## src/rtl/avalon_pkg.sv

```systemverilog
// Shared types for the two-master Avalon-MM arbiter: FSM state encoding,
// default bus widths and a request bundle.
package avalon_pkg;

  localparam int AV_ADDR_W = 32;
  localparam int AV_DATA_W = 32;

  typedef enum logic [1:0] {
    IDLE = 2'd0,
    GNT0 = 2'd1,
    GNT1 = 2'd2
  } arb_state_t;

  typedef struct packed {
    logic [AV_ADDR_W-1:0]   address;
    logic                   read;
    logic                   write;
    logic [AV_DATA_W-1:0]   writedata;
    logic [AV_DATA_W/8-1:0] byteenable;
  } avalon_req_t;

endpackage

```

## src/rtl/avalon_req_mux.sv

```systemverilog
// Combinational request/response steering between two Avalon masters and
// one slave, selected by the one-hot grant of the arbiter.
module avalon_req_mux #(
  parameter int ADDR_W = 32,
  parameter int DATA_W = 32
) (
  input  logic [1:0]          grant,
  input  logic [ADDR_W-1:0]   m0_address,
  input  logic                m0_read,
  input  logic                m0_write,
  input  logic [DATA_W-1:0]   m0_writedata,
  input  logic [DATA_W/8-1:0] m0_byteenable,
  output logic [DATA_W-1:0]   m0_readdata,
  output logic                m0_waitrequest,
  input  logic [ADDR_W-1:0]   m1_address,
  input  logic                m1_read,
  input  logic                m1_write,
  input  logic [DATA_W-1:0]   m1_writedata,
  input  logic [DATA_W/8-1:0] m1_byteenable,
  output logic [DATA_W-1:0]   m1_readdata,
  output logic                m1_waitrequest,
  output logic [ADDR_W-1:0]   s_address,
  output logic                s_read,
  output logic                s_write,
  output logic [DATA_W-1:0]   s_writedata,
  output logic [DATA_W/8-1:0] s_byteenable,
  input  logic [DATA_W-1:0]   s_readdata,
  input  logic                s_waitrequest
);

  // A master raising read and write together is served as a read.
  always_comb begin
    s_address      = '0;
    s_read         = 1'b0;
    s_write        = 1'b0;
    s_writedata    = '0;
    s_byteenable   = '0;
    m0_readdata    = '0;
    m1_readdata    = '0;
    m0_waitrequest = 1'b1;
    m1_waitrequest = 1'b1;
    if (grant[0]) begin
      s_address      = m0_address;
      s_read         = m0_read;
      s_write        = m0_write & ~m0_read;
      s_writedata    = m0_writedata;
      s_byteenable   = m0_byteenable;
      m0_readdata    = s_readdata;
      m0_waitrequest = s_waitrequest;
    end else if (grant[1]) begin
      s_address      = m1_address;
      s_read         = m1_read;
      s_write        = m1_write & ~m1_read;
      s_writedata    = m1_writedata;
      s_byteenable   = m1_byteenable;
      m1_readdata    = s_readdata;
      m1_waitrequest = s_waitrequest;
    end
  end

endmodule

```

## src/rtl/avalon_mem_arbiter.sv

```systemverilog
// Round-robin two-master Avalon-MM arbiter in front of a shared RAM.
// Optional ARB_LOCK_EN adds m1_lock for back-to-back master-1 bursts.
module avalon_mem_arbiter
  import avalon_pkg::*;
#(
  parameter int ADDR_W     = AV_ADDR_W,
  parameter int DATA_W     = AV_DATA_W,
  parameter int FIRST_PRIO = 0
) (
  input  logic                clk,
  input  logic                reset,
  input  logic [ADDR_W-1:0]   m0_address,
  input  logic                m0_read,
  input  logic                m0_write,
  input  logic [DATA_W-1:0]   m0_writedata,
  input  logic [DATA_W/8-1:0] m0_byteenable,
  output logic [DATA_W-1:0]   m0_readdata,
  output logic                m0_waitrequest,
  input  logic [ADDR_W-1:0]   m1_address,
  input  logic                m1_read,
  input  logic                m1_write,
  input  logic [DATA_W-1:0]   m1_writedata,
  input  logic [DATA_W/8-1:0] m1_byteenable,
`ifdef ARB_LOCK_EN
  input  logic                m1_lock,
`endif
  output logic [DATA_W-1:0]   m1_readdata,
  output logic                m1_waitrequest,
  output logic [ADDR_W-1:0]   s_address,
  output logic                s_read,
  output logic                s_write,
  output logic [DATA_W-1:0]   s_writedata,
  output logic [DATA_W/8-1:0] s_byteenable,
  input  logic [DATA_W-1:0]   s_readdata,
  input  logic                s_waitrequest,
  output logic [1:0]          grant
);

  // state | meaning
  // IDLE  | arbitration slot, slave idle, both masters stalled
  // GNT0  | master 0 owns the slave until completion or abort
  // GNT1  | master 1 owns the slave (held across completions while locked)

  arb_state_t state, state_nxt;
  logic       last_grant, last_grant_nxt;
  logic [1:0] grant_nxt;
  logic       req0, req1, lock;

  assign req0 = m0_read | m0_write;
  assign req1 = m1_read | m1_write;

`ifdef ARB_LOCK_EN
  assign lock = m1_lock;
`else
  assign lock = 1'b0;
`endif

  always_ff @(posedge clk or negedge reset) begin
    if (!reset) begin
      state      <= IDLE;
      last_grant <= (FIRST_PRIO == 0);
      grant      <= 2'b00;
    end else begin
      state      <= state_nxt;
      last_grant <= last_grant_nxt;
      grant      <= grant_nxt;
    end
  end

  always_comb begin
    state_nxt = state;
    case (state)
      IDLE: begin
        if (req0 && req1)  state_nxt = last_grant ? GNT0 : GNT1;
        else if (req0)     state_nxt = GNT0;
        else if (req1)     state_nxt = GNT1;
      end
      GNT0: begin
        if (!req0 || !s_waitrequest) state_nxt = IDLE;
      end
      GNT1: begin
        if (!req1)               state_nxt = IDLE;
        else if (!s_waitrequest) state_nxt = lock ? GNT1 : IDLE;
      end
      default: state_nxt = IDLE;
    endcase
  end

  // grant mirrors the next state so it is registered alongside it
  always_comb begin
    grant_nxt      = 2'b00;
    last_grant_nxt = last_grant;
    case (state_nxt)
      GNT0:    grant_nxt = 2'b01;
      GNT1:    grant_nxt = 2'b10;
      default: grant_nxt = 2'b00;
    endcase
    if (state == IDLE && state_nxt == GNT0) last_grant_nxt = 1'b0;
    if (state == IDLE && state_nxt == GNT1) last_grant_nxt = 1'b1;
  end

  avalon_req_mux #(
    .ADDR_W(ADDR_W),
    .DATA_W(DATA_W)
  ) u_mux (
    .grant          (grant),
    .m0_address     (m0_address),
    .m0_read        (m0_read),
    .m0_write       (m0_write),
    .m0_writedata   (m0_writedata),
    .m0_byteenable  (m0_byteenable),
    .m0_readdata    (m0_readdata),
    .m0_waitrequest (m0_waitrequest),
    .m1_address     (m1_address),
    .m1_read        (m1_read),
    .m1_write       (m1_write),
    .m1_writedata   (m1_writedata),
    .m1_byteenable  (m1_byteenable),
    .m1_readdata    (m1_readdata),
    .m1_waitrequest (m1_waitrequest),
    .s_address      (s_address),
    .s_read         (s_read),
    .s_write        (s_write),
    .s_writedata    (s_writedata),
    .s_byteenable   (s_byteenable),
    .s_readdata     (s_readdata),
    .s_waitrequest  (s_waitrequest)
  );

endmodule

```

## config.mk

```make
export PLATFORM = asap7
export DESIGN_NAME = avalon_mem_arbiter
export DESIGN_NICKNAME = d
export VERILOG_FILES = /design/src/rtl/avalon_pkg.sv /design/src/rtl/avalon_req_mux.sv /design/src/rtl/avalon_mem_arbiter.sv
export SDC_FILE = /design/constraint.sdc
export NUM_CORES = 1
export LEC_CHECK = 0
export BUFFER_PORTS_ARGS = -buffer_cell BUFx2_ASAP7_75t_R
export CORE_AREA = 0.5 0.5 10.3 10.5
export CORNER = TC
export CTS_BUF_LIST = BUFx16f_ASAP7_75t_R
export DETAILED_ROUTE_END_ITERATION = 16
export DIE_AREA = 0 0 10.8 11
export GPL_ROUTABILITY_DRIVEN = 0
export HOLD_SLACK_MARGIN = 3.0
export PLACE_DENSITY = 0.65
export REMOVE_ABC_BUFFERS = 1
export SLEW_MARGIN = 10
export SYNTH_ARGS = -nofsm -noshare
export SYNTH_HDL_FRONTEND = slang
export SYNTH_SLANG_ARGS = --single-unit
```

## constraint.sdc

```tcl
# times in ps, capacitances in fF
create_clock -name clk -period 310 [get_ports clk]
set_input_delay 0 -clock clk [delete_from_list [all_inputs] [get_ports clk]]
set_output_delay 0 -clock clk [all_outputs]
set_load 0.5 [all_outputs]
```

## asap7_excerpts/config.mk

```make
# Some lines of asap7/config.mk
# The design's config.mk overrides what is set with ?=.
export DONT_USE_CELLS          = *x1p*_ASAP7* *xp*_ASAP7*
export DONT_USE_CELLS          += SDF* ICG*
export IO_PLACER_H             ?= M4
export IO_PLACER_V             ?= M5
export MIN_ROUTING_LAYER       ?= M2
export MIN_CLK_ROUTING_LAYER   ?= M4
export MAX_ROUTING_LAYER       ?= M7
```

## asap7_excerpts/tech.lef

```lef
# Some lines of asap7/lef/asap7_tech_1x_201209.lef
LAYER M2
  TYPE ROUTING ;
  DIRECTION HORIZONTAL ;
  WIDTH 0.018 ;
  PITCH 0.045 0.036 ;
END M2
LAYER M3
  TYPE ROUTING ;
  DIRECTION VERTICAL ;
  PITCH 0.036 ;
  WIDTH 0.018 ;
END M3
LAYER M4
  TYPE ROUTING ;
  DIRECTION HORIZONTAL ;
  PITCH 0.048 ;
  WIDTH 0.024 ;
END M4
LAYER M5
  TYPE ROUTING ;
  DIRECTION VERTICAL ;
  PITCH 0.048 ;
  WIDTH 0.024 ;
END M5
LAYER M6
  TYPE ROUTING ;
  DIRECTION HORIZONTAL ;
  PITCH 0.064 ;
  WIDTH 0.032 ;
END M6
LAYER M7
  TYPE ROUTING ;
  DIRECTION VERTICAL ;
  PITCH 0.064 ;
  WIDTH 0.032 ;
  TYPE ROUTING ;
  DIRECTION VERTICAL ;
END M7
# Some lines of asap7/lef/asap7sc7p5t_28_R_1x_220121a.lef
SITE asap7sc7p5t
  CLASS CORE ;
  SIZE 0.054 BY 0.270 ;
END asap7sc7p5t
```

## asap7_excerpts/setRC.tcl

```tcl
# Some lines of asap7/setRC.tcl
# kohm/um and fF/um, for estimates until the routed wires are extracted.
set_layer_rc -layer M2 -resistance 4.62311E-02 -capacitance 1.84542E-01
set_layer_rc -layer M3 -resistance 3.63251E-02 -capacitance 1.53955E-01
set_layer_rc -layer M4 -resistance 2.03083E-02 -capacitance 1.89434E-01
set_layer_rc -layer M5 -resistance 1.93005E-02 -capacitance 1.71593E-01
set_layer_rc -layer M6 -resistance 1.18619E-02 -capacitance 1.76146E-01
set_layer_rc -layer M7 -resistance 1.25311E-02 -capacitance 1.47030E-01
set_wire_rc -signal -resistance 3.23151E-02 -capacitance 1.73323E-01
set_wire_rc -clock -resistance 5.13971E-02 -capacitance 1.44549E-01
```

## asap7_excerpts/cells.lib

```liberty
/* An excerpt, not the whole library; the values are those that the flow read. It holds, for a
   selection of cell families, the type with the most instances after synthesis (run 1). It also
   covers part of the worst setup path after synthesis (run 1). Delay tables are given for some arcs
   of that path, cut to the rows and columns near its slews and loads. Where several tables fit an
   arc's edges, the slowest sets its delay; tables that set no delay on this path are left out.
   Units and nominal conditions, the same in each file, are given once. Other cells, attributes and
   tables are omitted. */
/* asap7/lib/NLDM/asap7sc7p5t_AO_RVT_TT_nldm_211120.lib.gz */
library (asap7sc7p5t_AO_RVT_TT_nldm_211120) {
  delay_model : table_lookup;
  capacitive_load_unit (1,ff);
  leakage_power_unit : "1pW";
  time_unit : "1ps";
  voltage_unit : "1V";
  nom_temperature : 25;
  nom_voltage : 0.7;
  operating_conditions (PVT_0P7V_25C) {
    process : 1;
    temperature : 25;
    voltage : 0.7;
  }
  cell (AO22x1_ASAP7_75t_R) {
    area : 0.13122;
    leakage_power () {
      value : 109.675;
    }
    pin (Y) {
      direction : output;
      function : "(A1 * A2) + (B1 * B2)";
    }
    pin (A1) {
      direction : input;
      capacitance : 0.373286;
    }
    pin (A2) {
      direction : input;
      capacitance : 0.408576;
    }
    pin (B1) {
      direction : input;
      capacitance : 0.396932;
    }
    pin (B2) {
      direction : input;
      capacitance : 0.423442;
    }
  }
}
/* asap7/lib/NLDM/asap7sc7p5t_INVBUF_RVT_TT_nldm_220122.lib.gz */
library (asap7sc7p5t_INVBUF_RVT_TT_nldm_211120) {
  lu_table_template (delay_template_7x7_x1) {
    variable_1 : input_net_transition;
    variable_2 : total_output_net_capacitance;
  }
  cell (BUFx2_ASAP7_75t_R) {
    area : 0.0729;
    leakage_power () {
      value : 136.426;
    }
    pin (Y) {
      direction : output;
      function : "A";
    }
    pin (A) {
      direction : input;
      capacitance : 0.534279;
    }
  }
  cell (BUFx3_ASAP7_75t_R) {
    area : 0.08748;
    pin (Y) {
      direction : output;
      function : "A";
      timing () {
        related_pin : "A";
        timing_sense : positive_unate;
        timing_type : combinational;
        cell_fall (delay_template_7x7_x1) {
          index_1 ("10, 20, 40");
          index_2 ("1.44, 2.88, 5.76, 11.52");
          values ( \
            "18.3329, 20.5664, 24.3236, 30.9962", \
            "22.0225, 24.2364, 27.9728, 34.4761", \
            "28.2286, 30.5576, 34.4179, 41.1153" \
          );
        }
      }
    }
    pin (A) {
      direction : input;
      capacitance : 0.62959;
    }
  }
  cell (INVx1_ASAP7_75t_R) {
    area : 0.04374;
    pin (Y) {
      direction : output;
      function : "!A";
      timing () {
        related_pin : "A";
        timing_sense : negative_unate;
        timing_type : combinational;
        cell_rise (delay_template_7x7_x1) {
          index_1 ("10, 20, 40");
          index_2 ("0.72, 1.44");
          values ( \
            "8.69936, 11.6159", \
            "11.5932, 15.2686", \
            "15.6899, 20.6986" \
          );
        }
      }
    }
    pin (A) {
      direction : input;
      capacitance : 0.619928;
    }
  }
}
/* asap7/lib/NLDM/asap7sc7p5t_OA_RVT_TT_nldm_211120.lib.gz */
library (asap7sc7p5t_OA_RVT_TT_nldm_211120) {
  lu_table_template (delay_template_7x7_x1) {
    variable_1 : input_net_transition;
    variable_2 : total_output_net_capacitance;
  }
  cell (OA211x2_ASAP7_75t_R) {
    area : 0.11664;
    pin (Y) {
      direction : output;
      function : "(A1 * B * C) + (A2 * B * C)";
      timing () {
        related_pin : "C";
        timing_sense : positive_unate;
        timing_type : combinational;
        when : "(A1 * A2 * B)";
        cell_fall (delay_template_7x7_x1) {
          index_1 ("10, 20");
          index_2 ("1.44, 2.88");
          values ( \
            "38.6479, 42.7264", \
            "42.104, 46.1781" \
          );
        }
      }
    }
    pin (A1) {
      direction : input;
      capacitance : 0.488092;
    }
    pin (A2) {
      direction : input;
      capacitance : 0.516908;
    }
    pin (B) {
      direction : input;
      capacitance : 0.393812;
    }
    pin (C) {
      direction : input;
      capacitance : 0.404454;
    }
  }
}
/* asap7/lib/NLDM/asap7sc7p5t_SEQ_RVT_TT_nldm_220123.lib */
library (asap7sc7p5t_SEQ_RVT_TT_nldm_220123) {
  lu_table_template (delay_template_7x7) {
    variable_1 : input_net_transition;
    variable_2 : total_output_net_capacitance;
  }
  cell (DFFASRHQNx1_ASAP7_75t_R) {
    area : 0.37908;
    pin (QN) {
      direction : output;
      function : "IQN";
      timing () {
        related_pin : "CLK";
        timing_sense : non_unate;
        timing_type : rising_edge;
        cell_fall (delay_template_7x7) {
          index_1 ("5, 10, 20");
          index_2 ("0.72, 1.44, 2.88");
          values ( \
            "52.3163, 58.133, 67.2161", \
            "54.0278, 59.8579, 68.9454", \
            "57.3852, 63.2169, 72.3062" \
          );
        }
      }
    }
    pin (CLK) {
      direction : input;
      capacitance : 0.462899;
    }
    pin (D) {
      direction : input;
      capacitance : 0.561679;
    }
    pin (RESETN) {
      direction : input;
      capacitance : 0.73979;
    }
    pin (SETN) {
      direction : input;
      capacitance : 1.07945;
    }
    ff (IQN,IQNN) {
      clear : "!SETN";
      clocked_on : "CLK";
      next_state : "!D";
      preset : "!RESETN";
    }
  }
}
/* asap7/lib/NLDM/asap7sc7p5t_SIMPLE_RVT_TT_nldm_211120.lib.gz */
library (asap7sc7p5t_SIMPLE_RVT_TT_nldm_211120) {
  lu_table_template (delay_template_7x7_x1) {
    variable_1 : input_net_transition;
    variable_2 : total_output_net_capacitance;
  }
  cell (AND3x1_ASAP7_75t_R) {
    area : 0.08748;
    leakage_power () {
      value : 100.76;
    }
    pin (Y) {
      direction : output;
      function : "(A * B * C)";
    }
    pin (A) {
      direction : input;
      capacitance : 0.589755;
    }
    pin (B) {
      direction : input;
      capacitance : 0.553015;
    }
    pin (C) {
      direction : input;
      capacitance : 0.55229;
    }
  }
  cell (AND3x2_ASAP7_75t_R) {
    area : 0.10206;
    pin (Y) {
      direction : output;
      function : "(A * B * C)";
      timing () {
        related_pin : "B";
        timing_sense : positive_unate;
        timing_type : combinational;
        cell_rise (delay_template_7x7_x1) {
          index_1 ("5, 10, 20");
          index_2 ("1.44, 2.88, 5.76");
          values ( \
            "27.904, 32.1262, 39.1463", \
            "29.0595, 33.2905, 40.3121", \
            "31.3807, 35.5937, 42.6091" \
          );
        }
      }
    }
    pin (A) {
      direction : input;
      capacitance : 0.590458;
    }
    pin (B) {
      direction : input;
      capacitance : 0.550805;
    }
    pin (C) {
      direction : input;
      capacitance : 0.584114;
    }
  }
}
```

Word level (Yosys, flattened, before mapping)
Index checks and enable logic that the tools add are counted.
{"block": "classes", "n_eq_ne": 4, "n_mux": 27, "bitwise_logic": 6, "reduce_logical": 8}
{"operator": "$mux 32", "n": 7}
{"operator": "$mux 2", "n": 7}
{"operator": "$mux 1", "n": 9}
{"operator": "$mux 4", "n": 2}
{"operator": "$pmux 2 s3", "n": 1}
{"operator": "$eq 2x1->1 const B", "n": 2}
{"operator": "$eq 2x2->1 const B", "n": 2}
{"operator": "$pmux 2 s2", "n": 1}
{"operator": "$logic_and 1x1->1", "n": 3}
{"operator": "$and 1x1->1", "n": 2}
{"operator": "$logic_not 1->1", "n": 2}
{"operator": "$logic_not 2->1", "n": 1}
{"operator": "$not 1->1", "n": 2}
{"operator": "$or 1x1->1", "n": 2}
{"operator": "$reduce_bool 2->1", "n": 1}
{"operator": "$logic_or 1x1->1", "n": 1}
{"block": "totals", "ff_bits": 5, "inputBits": 175, "out_inout_bits": 138, "word_cells": 48}

Logic depth before layout (Yosys ltp)
Gate-level depths: netlist (run 1).
{"block": "logic_depth", "ltp_word": 9, "ltp_mapped": 5, "ltp_nobuf": 3}

Modules after synthesis
Synthesis (run 1) repeated with hierarchy kept, for this count alone.
{"block": "hier_totals", "hier_cells": 181, "area_unflattened_um2": 20.397}
{"mod": "avalon_req_mux", "instances": 1, "cells_per_inst": 166, "area_per_inst_um2": 18.181, "seq_area_each_um2": 0.000}
{"mod": "avalon_mem_arbiter", "instances": 1, "cells_per_inst": 15, "area_per_inst_um2": 2.216, "seq_area_each_um2": 1.137}

Worst setup path after synthesis (run 1)
Ideal clock, no wire load.
{"block": "synth_timing", "path_type": "register to register", "startpoint": "reg state[0]", "endpoint": "reg state[0]", "setup_ps": 19.7, "arrival_time_ps": 174.9, "t_required_ps": 290.3, "setup_slack_ps": 115.4, "path_stages_with_launch": 5, "n_path_buf": 1, "synth_period_minus_slack_ps": 194.6, "path_cell_list": "DFFASRHQNx1 BUFx3 OA211x2 INVx1 AND3x2"}
{"block": "synth_via", "elab_chain_len": 4, "word_cells_on_any_way": 10, "classes_between": "eq/ne: 2; mux: 7; reduce/logical: 1"}
{"element": "from (decl)", "line": "avalon_mem_arbiter.sv:44", "rtl": "arb_state_t state, state_nxt;"}
{"element": "from (signal assigned)", "line": "avalon_mem_arbiter.sv:64", "rtl": "state <= state_nxt;"}
{"element": "$mux 2", "line": "avalon_mem_arbiter.sv:76", "rtl": "else if (req1) state_nxt = GNT1;"}
{"element": "$mux 2", "line": "avalon_mem_arbiter.sv:75", "rtl": "else if (req0) state_nxt = GNT0;"}
{"element": "$mux 2", "line": "avalon_mem_arbiter.sv:74", "rtl": "if (req0 && req1) state_nxt = last_grant ? GNT0 : GNT1;"}
{"element": "$pmux 2 s3 (*)", "line": "avalon_mem_arbiter.sv:72", "rtl": "case (state)"}
Every way passes the cells marked *; elsewhere a longest branch is shown, timed or not.
A chain may end at the register's enable or synchronous reset.

Use of the excerpt's cells after synthesis (run 1)
{"cell": "AO22x1", "n": 58, "area_um2": 7.611}
{"cell": "AND3x1", "n": 33, "area_um2": 2.887}
{"cell": "BUFx2", "n": 20, "area_um2": 1.458}
{"cell": "INVx1", "n": 4, "area_um2": 0.175}
{"cell": "DFFASRHQNx1", "n": 3, "area_um2": 1.137}
{"cell": "BUFx3", "n": 3, "area_um2": 0.262}
{"cell": "OA211x2", "n": 2, "area_um2": 0.233}
{"cell": "AND3x2", "n": 1, "area_um2": 0.102}
{"cell": "types not in the excerpt (15)", "n": 56, "area_um2": 5.847}
{"cell": "total", "n": 180, "area_um2": 19.712}

Worst setup path after synthesis (run 1), arc by arc
Ideal clock, no wire load.
{"block": "synth_path_start", "path_type": "register to register", "launch_clk_at_ps": 0.0}
{"cell": "DFFASRHQNx1", "arc": "CLK->QN", "edges": "rise->fall", "in_slew_ps": 0.0, "output_load_fF": 2.81, "arc_delay_ps": 65.0}
{"cell": "BUFx3", "arc": "A->Y", "edges": "fall->fall", "in_slew_ps": 37.6, "output_load_fF": 5.63, "arc_delay_ps": 33.5}
{"cell": "OA211x2", "arc": "C->Y", "edges": "fall->fall", "in_slew_ps": 17.9, "output_load_fF": 1.19, "arc_delay_ps": 40.7}
{"cell": "INVx1", "arc": "A->Y", "edges": "fall->rise", "in_slew_ps": 14.7, "output_load_fF": 0.55, "arc_delay_ps": 9.3}
{"cell": "AND3x2", "arc": "B->Y", "edges": "rise->rise", "in_slew_ps": 9.8, "output_load_fF": 0.56, "arc_delay_ps": 26.4}
{"block": "synth_capture", "arrival_time_ps": 174.9, "t_required_ps": 290.3, "setup_slack_ps": 115.4}

==> impl_results.md, run 1 <==
* Fmax at 3.53 GHz
* Worst Reg-to-Reg Cells at 4
* Commonest cells after routing, fill and taps aside: 315 x BUFx2, 58 x AO22x1, 33 x AND3x1, 32 x AND2x2, 10 x AO22x2
* Final min period at 284 ps
* Skew-Pair Late Insertion Delay at 34 ps
* Die W at 10.8 µm
* DP Worst Slack at 68.0 ps
* Hold-fix buffers at CTS at 3
* Total Power at 0.693 mW
* Total CTS buffers at 3
* Post-Synthesis Cell Area at 19.7 µm²
* Initial core utilization at 0.209
* Worst Skew at 0.739 ps
* I/O Buffers at 312
* # rows at 36
* Crit-path max FO at 69
* Share of cells above drive strength 1 at 0.779
* Synth Flop Type: DFFASRHQNx1
* M2 WL at 335 µm
* Synthesized area per cell at 0.110 µm²
* Layout net count at 656
* WL M4 at 213 µm
* CTS root buf: BUFx16f
* Final WL at 1.03 mm
* Status: completed
* Layout area overhead at 124%
* Final Core Density at 0.467
* Per-cell routed wire length at 1.87 µm
* Worst slack on hold paths at 5.23 ps
* Vias per cell at 6.09
* Critical path launch point type: flip-flop
* Register area at 1.14 µm²
* Number of instances in the placed design at 545
* Die Span Y at 11 µm
* Setup ws final at 26.3 ps
* Post-DP HPWL at 851 µm
* Hold WC Path Type: in2async
* Slew Limit Fails at 0
* First-pass GRT wire length at 1.51 mm
* Critical Path RT at 310 ps
* Final Cycle Share at 0.915
* FF-to-FF End: state[0]
* Placed instance area at 42.9 µm²
* Full die area at 119 µm²
* Setup bufs post-CTS at 0
* Overflow after GRT at 0
* Post-Syn Instances at 180
* Worst-Margin Slew at 136 ps
* WP data arrival at 284 ps
* Vias post-DR at 3364
* 1st-pass router iterations at 4
* Leakage at 39.7 nW
* Vias in the first global route at 3358
* Setup CP Type: reg2out
* ANT cells at 0
* R2R Setup Slk at 104 ps
* Final Hold Fails at 0
* Antenna Nets Post-Route at 0
* Critical Path End Type: output port
* Multi-input gate area at 16.1 µm²
* WL M3 at 392 µm
* Relative slew slack at 0.576
* Synth Register Bits at 3
* Resized Gates After CTS at 0
* I/O pin cnt at 313
* Fillcell total at 465
* Max IR drop VDD at 6.62 mV
* Final setup fails at 0
* Ys async rst share at 1.00
* RSZ-0062 raised after global routing: no
* Pwr Density at 15700 mW/mm²
* Worst-path clk slew at 6 ps
* Finished Cell Area at 44.1 µm²
* Commonest non-fill, non-tap cell in the layout: BUFx2
* Total GRT Usage at 0.0969
* # H-tree levels at 1
* Netlist cell types at 23
* DRC viols at 0
* Yosys warns at 1
* Max Cap Viol at 0
* Largest net degree at the start of global routing at 70
* Setup TNS at 0 ps
* Seq/Total Area, Yosys at 0.0577
* Clk buf depth at 2
* Core Footprint at 94.5 µm²
* CTS tree: built
* Final Non-Filler Cells at 552
* R2r startpoint: state[0]
* DRT iter0 DRCs at 75
* # clock sinks at 3
-- cell type report --
cell class	count	share of cell area
Clock inverter	1	0.000991
Clock buffer	3	0.0218
Tap cell	72	0.0476
Timing Repair Buffer	319	0.529
Sequential cell	3	0.0258
Inverter	6	0.00694
Multi-Input combinational cell	145	0.365
Tie cell	3	0.00297
-- report_power, final --
group          switching, mW  internal (mW)
clock                 0.0119         0.0671
sequential           0.00731         0.0199
combinational          0.244          0.343
-- synth_stat cells (2+ instances only) --
cell type,count,area (µm²)
AND2x2,32,2.80
AND3x1,33,2.89
AO21x1,2,0.175
AO22x1,58,7.61
AO22x2,10,1.46
BUFx2,20,1.46
BUFx3,3,0.262
DFFASRHQNx1,3,1.14
INVx1,4,0.175
OA211x2,2,0.233
-- worst max-delay path by stage --
stage / start / endpoint / slack, ps / cells after the start
2_1_floorplan: state[0] / s_write / -53 / 2
3_3_place_gp: state[0] / s_write / 68 / 4
3_5_place_dp: state[0] / s_write / 68 / 4
4_1_cts: state[0] / s_write / 32 / 4
5_1_grt: state[0] / s_address[0] / 18 / 4
6_report: state[0] / s_address[0] / 26 / 4
-- state kept, by name, indices dropped and copies added (netlist names) --
name	cells
last_grant	1
grant	1
state	1
-- critical path: stages, from the launching register on --
cell         delay [ps]
DFFASRHQNx1          65
BUFx6f               35
AND2x4               46
AO22x1               52
BUFx2                21
-- logic make-up after synthesis --
logic type             share of synthesized area
AO/OA/AOI/OAI                              0.507
AND/OR/NAND/NOR                            0.310
flip-flops                                0.0577
buffers and inverters                      0.124
other                                    0.00222
-- per-layer routing --
| layer | vias up | GRT usage | share of wire |
|---|---|---|---|
| M6 | 0 | 0 | 0 |
| M5 | 0 | 0.0482 | 0.088 |
| M3 | 400 | 0.166 | 0.38 |
| M1 | 1289 | - | - |
| M7 | - | 0 | 0 |
| M4 | 149 | 0.0649 | 0.21 |
| M2 | 1526 | 0.202 | 0.32 |
(Power assumes the default switching activity.)
==> run 2: changes to the inputs <==
==> constraint.sdc (replaced) <==
# times in ps, capacitances in fF
create_clock -name clk -period 310 [get_ports clk]
set_input_delay 0 -clock clk [delete_from_list [all_inputs] [get_ports clk]]
set_output_delay 0 -clock clk [all_outputs]
set_load 2 [all_outputs]
==> impl_results.md, run 2 (same netlist as run 1, synthesis figures left out) <==
* Antenna Nets Post-Route at 0 (unchanged)
* Per-cell routed wire length at 1.88 µm (+0.48%)
* Initial core utilization at 0.209 (unchanged)
* Status: completed
* CP max stage delay at 65 ps (about the same)
* Full die area at 119 µm² (unchanged)
* CTS root buf: BUFx16f
* Worst-path clk slew at 7 ps (about the same)
* Fillcell total at 471 (+1.3%)
* DRT iter0 DRCs at 56 (-25%)
* Total CTS buffers at 3 (unchanged)
* CP delay by family, top: flip-flops
* I/O Buffers at 312 (unchanged)
* WL M4 at 229 µm (+7.5%)
* Max Cap Viol at 0 (unchanged)
* Fmax at 3.39 GHz (-3.8%)
* R2R Setup Slk at 103 ps (about the same)
* Resized Gates After CTS at 0 (unchanged)
* RSZ-0062 raised after global routing: no
* Critical path launch point type: flip-flop
* 1st-pass router iterations at 4 (unchanged)
* Layout net count at 656 (unchanged)
* Vias in the first global route at 3417 (+1.8%)
* Final WL at 1.04 mm (+0.48%)
* DRC viols at 0 (unchanged)
* Relative slew slack at 0.575 (-0.00107)
* Setup bufs post-CTS at 0 (unchanged)
* Vias per cell at 6.14 (+0.68%)
* CTS tree: built
* Final setup fails at 0 (unchanged)
* Origin of the worst setup path: state[0]
* M2 WL at 313 µm (-6.6%)
* Number of instances in the placed design at 545 (unchanged)
* Worst Reg-to-Reg Cells at 4 (unchanged)
* Skew-Pair Late Insertion Delay at 34 ps (about the same)
* Layout area overhead at 124% (unchanged)
* Hold WC Path Type: in2async
* Leakage at 39.7 nW (unchanged)
* Overflow after GRT at 0 (unchanged)
* Setup CP Type: reg2out
* Commonest non-fill, non-tap cell in the layout: BUFx2
* Multi-input gate area at 16.1 µm² (unchanged)
* Biggest regs: grant (1), last_grant (1), state (1)
* WL M3 at 413 µm (+5.4%)
* Share of cells above drive strength 1 at 0.779 (unchanged)
* Post-DP HPWL at 861 µm (+1.2%)
* Slowest-stage cell, CP: DFFASRHQNx1
* First-pass GRT wire length at 1.50 mm (-0.86%)
* Vias post-DR at 3387 (+0.68%)
* Die Span Y at 11 µm (unchanged)
* Finished Cell Area at 44.1 µm² (unchanged)
* Pwr Density at 18500 mW/mm² (+18%)
* Final min period at 295 ps (+11.3 ps)
* Worst Skew at 0.665 ps (-0.0741 ps)
* # clock sinks at 3 (unchanged)
* Placed instance area at 42.9 µm² (unchanged)
* WP data arrival at 295 ps (+11 ps)
* Max IR drop VDD at 5.68 mV (-14%)
* # rows at 36 (unchanged)
* ANT cells at 0 (unchanged)
* Core Footprint at 94.5 µm² (unchanged)
* Register area at 1.14 µm² (unchanged)
* # H-tree levels at 1 (unchanged)
* Worst-Margin Slew at 136 ps (+0.344 ps)
* Slew Limit Fails at 0 (unchanged)
* Final Cycle Share at 0.952 (+0.0365)
* FF-to-FF End: state[0]
* Commonest cells after routing, fill and taps aside: 315 x BUFx2, 58 x AO22x1, 33 x AND3x1, 32 x AND2x2, 10 x AO22x2
* Final Non-Filler Cells at 552 (unchanged)
* Total GRT Usage at 0.0965 (-0.000376)
* Crit-path max FO at 69 (unchanged)
* Critical Path RT at 310 ps (about the same)
* Clk buf depth at 2 (unchanged)
* Final Hold Fails at 0 (unchanged)
* I/O pin cnt at 313 (unchanged)
* Crit path buffers/inverters at 2 (unchanged)
* Die W at 10.8 µm (unchanged)
* Critical Path End Type: output port
* Critical-path cell list: BUFx6f -> AND2x4 -> AO22x1 -> BUFx2
* Largest net degree at the start of global routing at 70 (unchanged)
* R2r startpoint: state[0]
[run 2: area by class of cell]
type	instances	area share
well taps	72	0.0476
inverters	6	0.00694
tie cells	3	0.00297
flip-flops and latches	3	0.0258
clock inverters	1	0.000991
multi-input cells	145	0.365
clock buffers	3	0.0218
repair buffers	319	0.529
[run 2: what timing repair did]
item	CTS	global route
hold endpoints to repair	3	0
hold buffers	3	0
endpoints found under the setup margin	0	0
[run 2: how the worst max path moves through the flow]
stage / endpoint / slack, ps / cells past startpoint
2_1_floorplan: s_write / -61 / 2
3_3_place_gp: s_write / 65 / 4
3_5_place_dp: s_write / 65 / 4
4_1_cts: s_write / 26 / 4
5_1_grt: s_address[0] / 13 / 4
6_report: s_address[0] / 15 / 4
[run 2: power breakdown]
part | switching [mW] | internal, mW
Clock | 0.0120 | 0.0671
Sequential | 0.00727 | 0.0199
Combinational | 0.362 | 0.348
[run 2: tightest hold or removal path, stage by stage]
cell   delay [ps]
BUFx2          13
BUFx2          16
BUFx2          16
BUFx2          20
[run 2: stage by stage]
step           setup slack, ps  total power, mW  TNS (ps)  hold slack (ps)  utilization
5_1_grt                   13.2            0.848         0             5.88        0.467
3_3_place_gp              65.1            0.733         0            -5.96        0.454
4_1_cts                   26.4            0.820         0             5.56        0.467
3_5_place_dp              64.7            0.735         0            -5.84        0.454
6_report                  15.0            0.816         0             5.43        0.467
2_1_floorplan            -61.4            0.429     -4697            -26.7            -
[run 2: per-layer routing]
| layer | global-route usage | share of wire | vias to the layer above |
|---|---|---|---|
| M1 | - | - | 1289 |
| M4 | 0.0727 | 0.22 | 147 |
| M6 | 0 | 0 | 0 |
| M7 | 0 | 0 | - |
| M2 | 0.187 | 0.30 | 1521 |
| M5 | 0.0419 | 0.077 | 2 |
| M3 | 0.176 | 0.40 | 428 |
==> run 3: changes to the inputs <==
Settings changed: CORE_AREA 0.5 0.5 10.3 10.5 to 0.5 0.5 10.4 10.6, DIE_AREA 0 0 10.8 11 to 0 0 10.9 11.1, PLACE_DENSITY 0.65 to 0.64.
Clock period 310 ps to 300 ps, I/O delays scaled along.
==> impl_results.md, run 3 (same netlist as run 1, synthesis figures left out) <==
* Hold WC Path Type: in2async
* Antenna Nets Post-Route at 0 (unchanged)
* Skew-Pair Late Insertion Delay at 34 ps (about the same)
* Commonest non-fill, non-tap cell in the layout: BUFx2
* RSZ-0062 raised after global routing: no
* Slew Limit Fails at 0 (unchanged)
* Worst Skew at 0.726 ps (+0.0615 ps)
* Vias in the first global route at 3472 (+1.6%)
* Share of cells above drive strength 1 at 0.780 (about the same)
* Layout area overhead at 125%
* Number of instances in the placed design at 548 (+0.55%)
* # clock sinks at 3 (unchanged)
* Setup CP Type: reg2out
* Resized Gates After CTS at 0 (unchanged)
* Max IR drop VDD at 5.13 mV (-9.6%)
* # H-tree levels at 1 (unchanged)
* Final min period at 273 ps
* Leakage at 39.9 nW (+0.60%)
* ANT cells at 0 (unchanged)
* Fillcell total at 533 (+13%)
* Vias post-DR at 3412 (+0.74%)
* Vias per cell at 6.15 (+0.19%)
* Crit-path max FO at 69 (unchanged)
* Critical Path RT at 300 ps (-10 ps)
* Multi-input gate area at 16.1 µm² (unchanged)
* Final Hold Fails at 0 (unchanged)
* Final Non-Filler Cells at 555 (+0.54%)
* Pwr Density at 19100 mW/mm² (+3.1%)
* CTS root buf: BUFx16f
* Worst-path clk slew at 7 ps (about the same)
* Worst-Margin Slew at 129 ps (-7.45 ps)
* Total CTS buffers at 3 (unchanged)
* Relative slew slack at 0.598 (+0.0233)
* Critical path launch point type: flip-flop
* Core Footprint at 98.2 µm² (+3.9%)
* Max Cap Viol at 0 (unchanged)
* Layout net count at 657 (+0.15%)
* Total GRT Usage at 0.0993 (+0.00277)
* 1st-pass router iterations at 3 (-1)
* Biggest regs: grant (1), last_grant (1), state (1)
* Commonest cells after routing, fill and taps aside: 315 x BUFx2, 58 x AO22x1, 33 x AND3x1, 32 x AND2x2, 10 x AO22x2
* Overflow after GRT at 0 (unchanged)
* DRT iter0 DRCs at 72 (+29%)
* Full die area at 121 µm² (+1.8%)
* Final WL at 1.04 mm (+0.68%)
* Status: completed
* DRC viols at 0 (unchanged)
* WP data arrival at 273 ps (-22 ps)
* Fmax at 3.66 GHz
* Initial core utilization at 0.201 (-0.00787)
* Setup bufs post-CTS at 0 (unchanged)
* CTS tree: built
* Critical Path End Type: output port
* I/O Buffers at 312 (unchanged)
* Final setup fails at 0 (unchanged)
* Largest net degree at the start of global routing at 70 (unchanged)
* Clk buf depth at 2 (unchanged)
* I/O pin cnt at 313 (unchanged)
* Die W at 10.9 µm (+0.93%)
* Post-DP HPWL at 875 µm (+1.7%)
* Die Span Y at 11.1 µm (+0.91%)
* Per-cell routed wire length at 1.88 µm (+0.13%)
* Finished Cell Area at 44.4 µm² (+0.46%)
* Placed instance area at 43.1 µm² (+0.48%)
* Register area at 1.14 µm² (unchanged)
* First-pass GRT wire length at 1.58 mm (+5.3%)
* Final Cycle Share at 0.911
* # rows at 37 (+2.8%)
## run 3: cell types whose count changed in the layout (fill, tap and decap cells not counted)
| cell | before | now |
|---|---|---|
| BUFx6f | 1 | 2 |
## run 3: area by class of cell
| type | instances | share of cell area |
|---|---|---|
| Timing Repair Buffer | 320 | 0.530 |
| Multi-Input combinational cell | 145 | 0.363 |
| Tap cell | 74 | 0.0487 |
| Sequential cell | 3 | 0.0256 |
| Clock buffer | 3 | 0.0217 |
| Inverter | 6 | 0.00690 |
| Tie cell | 3 | 0.00296 |
| Clock inverter | 1 | 0.000986 |
## run 3: path summary, 6_finish.rpt
check                      slack [ps]  cells past startpoint     startpoint           end
setup reg to reg                   73                      4       state[0]      state[0]
max in group asynchronous         273                      4          reset    last_grant
hold / removal                      5                      4          reset      grant[1]
min in group clk                   10                      3  s_waitrequest      state[0]
hold reg to reg                    77                      2     last_grant    last_grant
setup / recovery                   27                      4       state[0]  s_address[4]
## run 3: critical path: stages (launching register included)
cell and delay, ps:
DFFASRHQNx1 63, BUFx3 33, AND2x4 38, AO22x1 52, BUFx2 24
## run 3: timing repair
| item | 4_1_cts | 5_1_grt |
|---|---|---|
| endpoints found under the setup margin | 0 | 0 |
| hold buffers | 3 | 0 |
| endpoints found under the hold margin | 3 | 0 |
## run 3: metrics by stage
stage | utilization | hold slack (ps) | TNS (ps) | power (mW) | setup WS [ps]
after floorplan | - | -26.7 | -5727 | 0.444 | -71.4
after global placement | 0.439 | -5.95 | 0 | 0.763 | 71.0
after detailed placement | 0.439 | -5.88 | 0 | 0.764 | 68.2
after CTS | 0.452 | 4.36 | 0 | 0.850 | 32.0
after global routing | 0.452 | 5.41 | 0 | 0.882 | 16.4
final | 0.452 | 4.62 | 0 | 0.845 | 26.6
## run 3: metal layers
layer / global-route usage / share of wire / wire, µm / vias up
M1: - / - / - / 1291
M2: 0.205 / 0.34 / 351 / 1575
M3: 0.178 / 0.41 / 429 / 411
M4: 0.0625 / 0.18 / 184 / 135
M5: 0.0430 / 0.075 / 78 / 0
M6: 0 / 0 / 0 / 0
M7: 0 / 0 / 0 / -
## run 3: where the power goes
part,switching [mW],internal (mW),total [mW],leakage (nW)
Clock,0.0131,0.0693,0.0824,1.56
Combinational,0.373,0.362,0.735,37.8
Sequential,0.00726,0.0206,0.0278,0.509
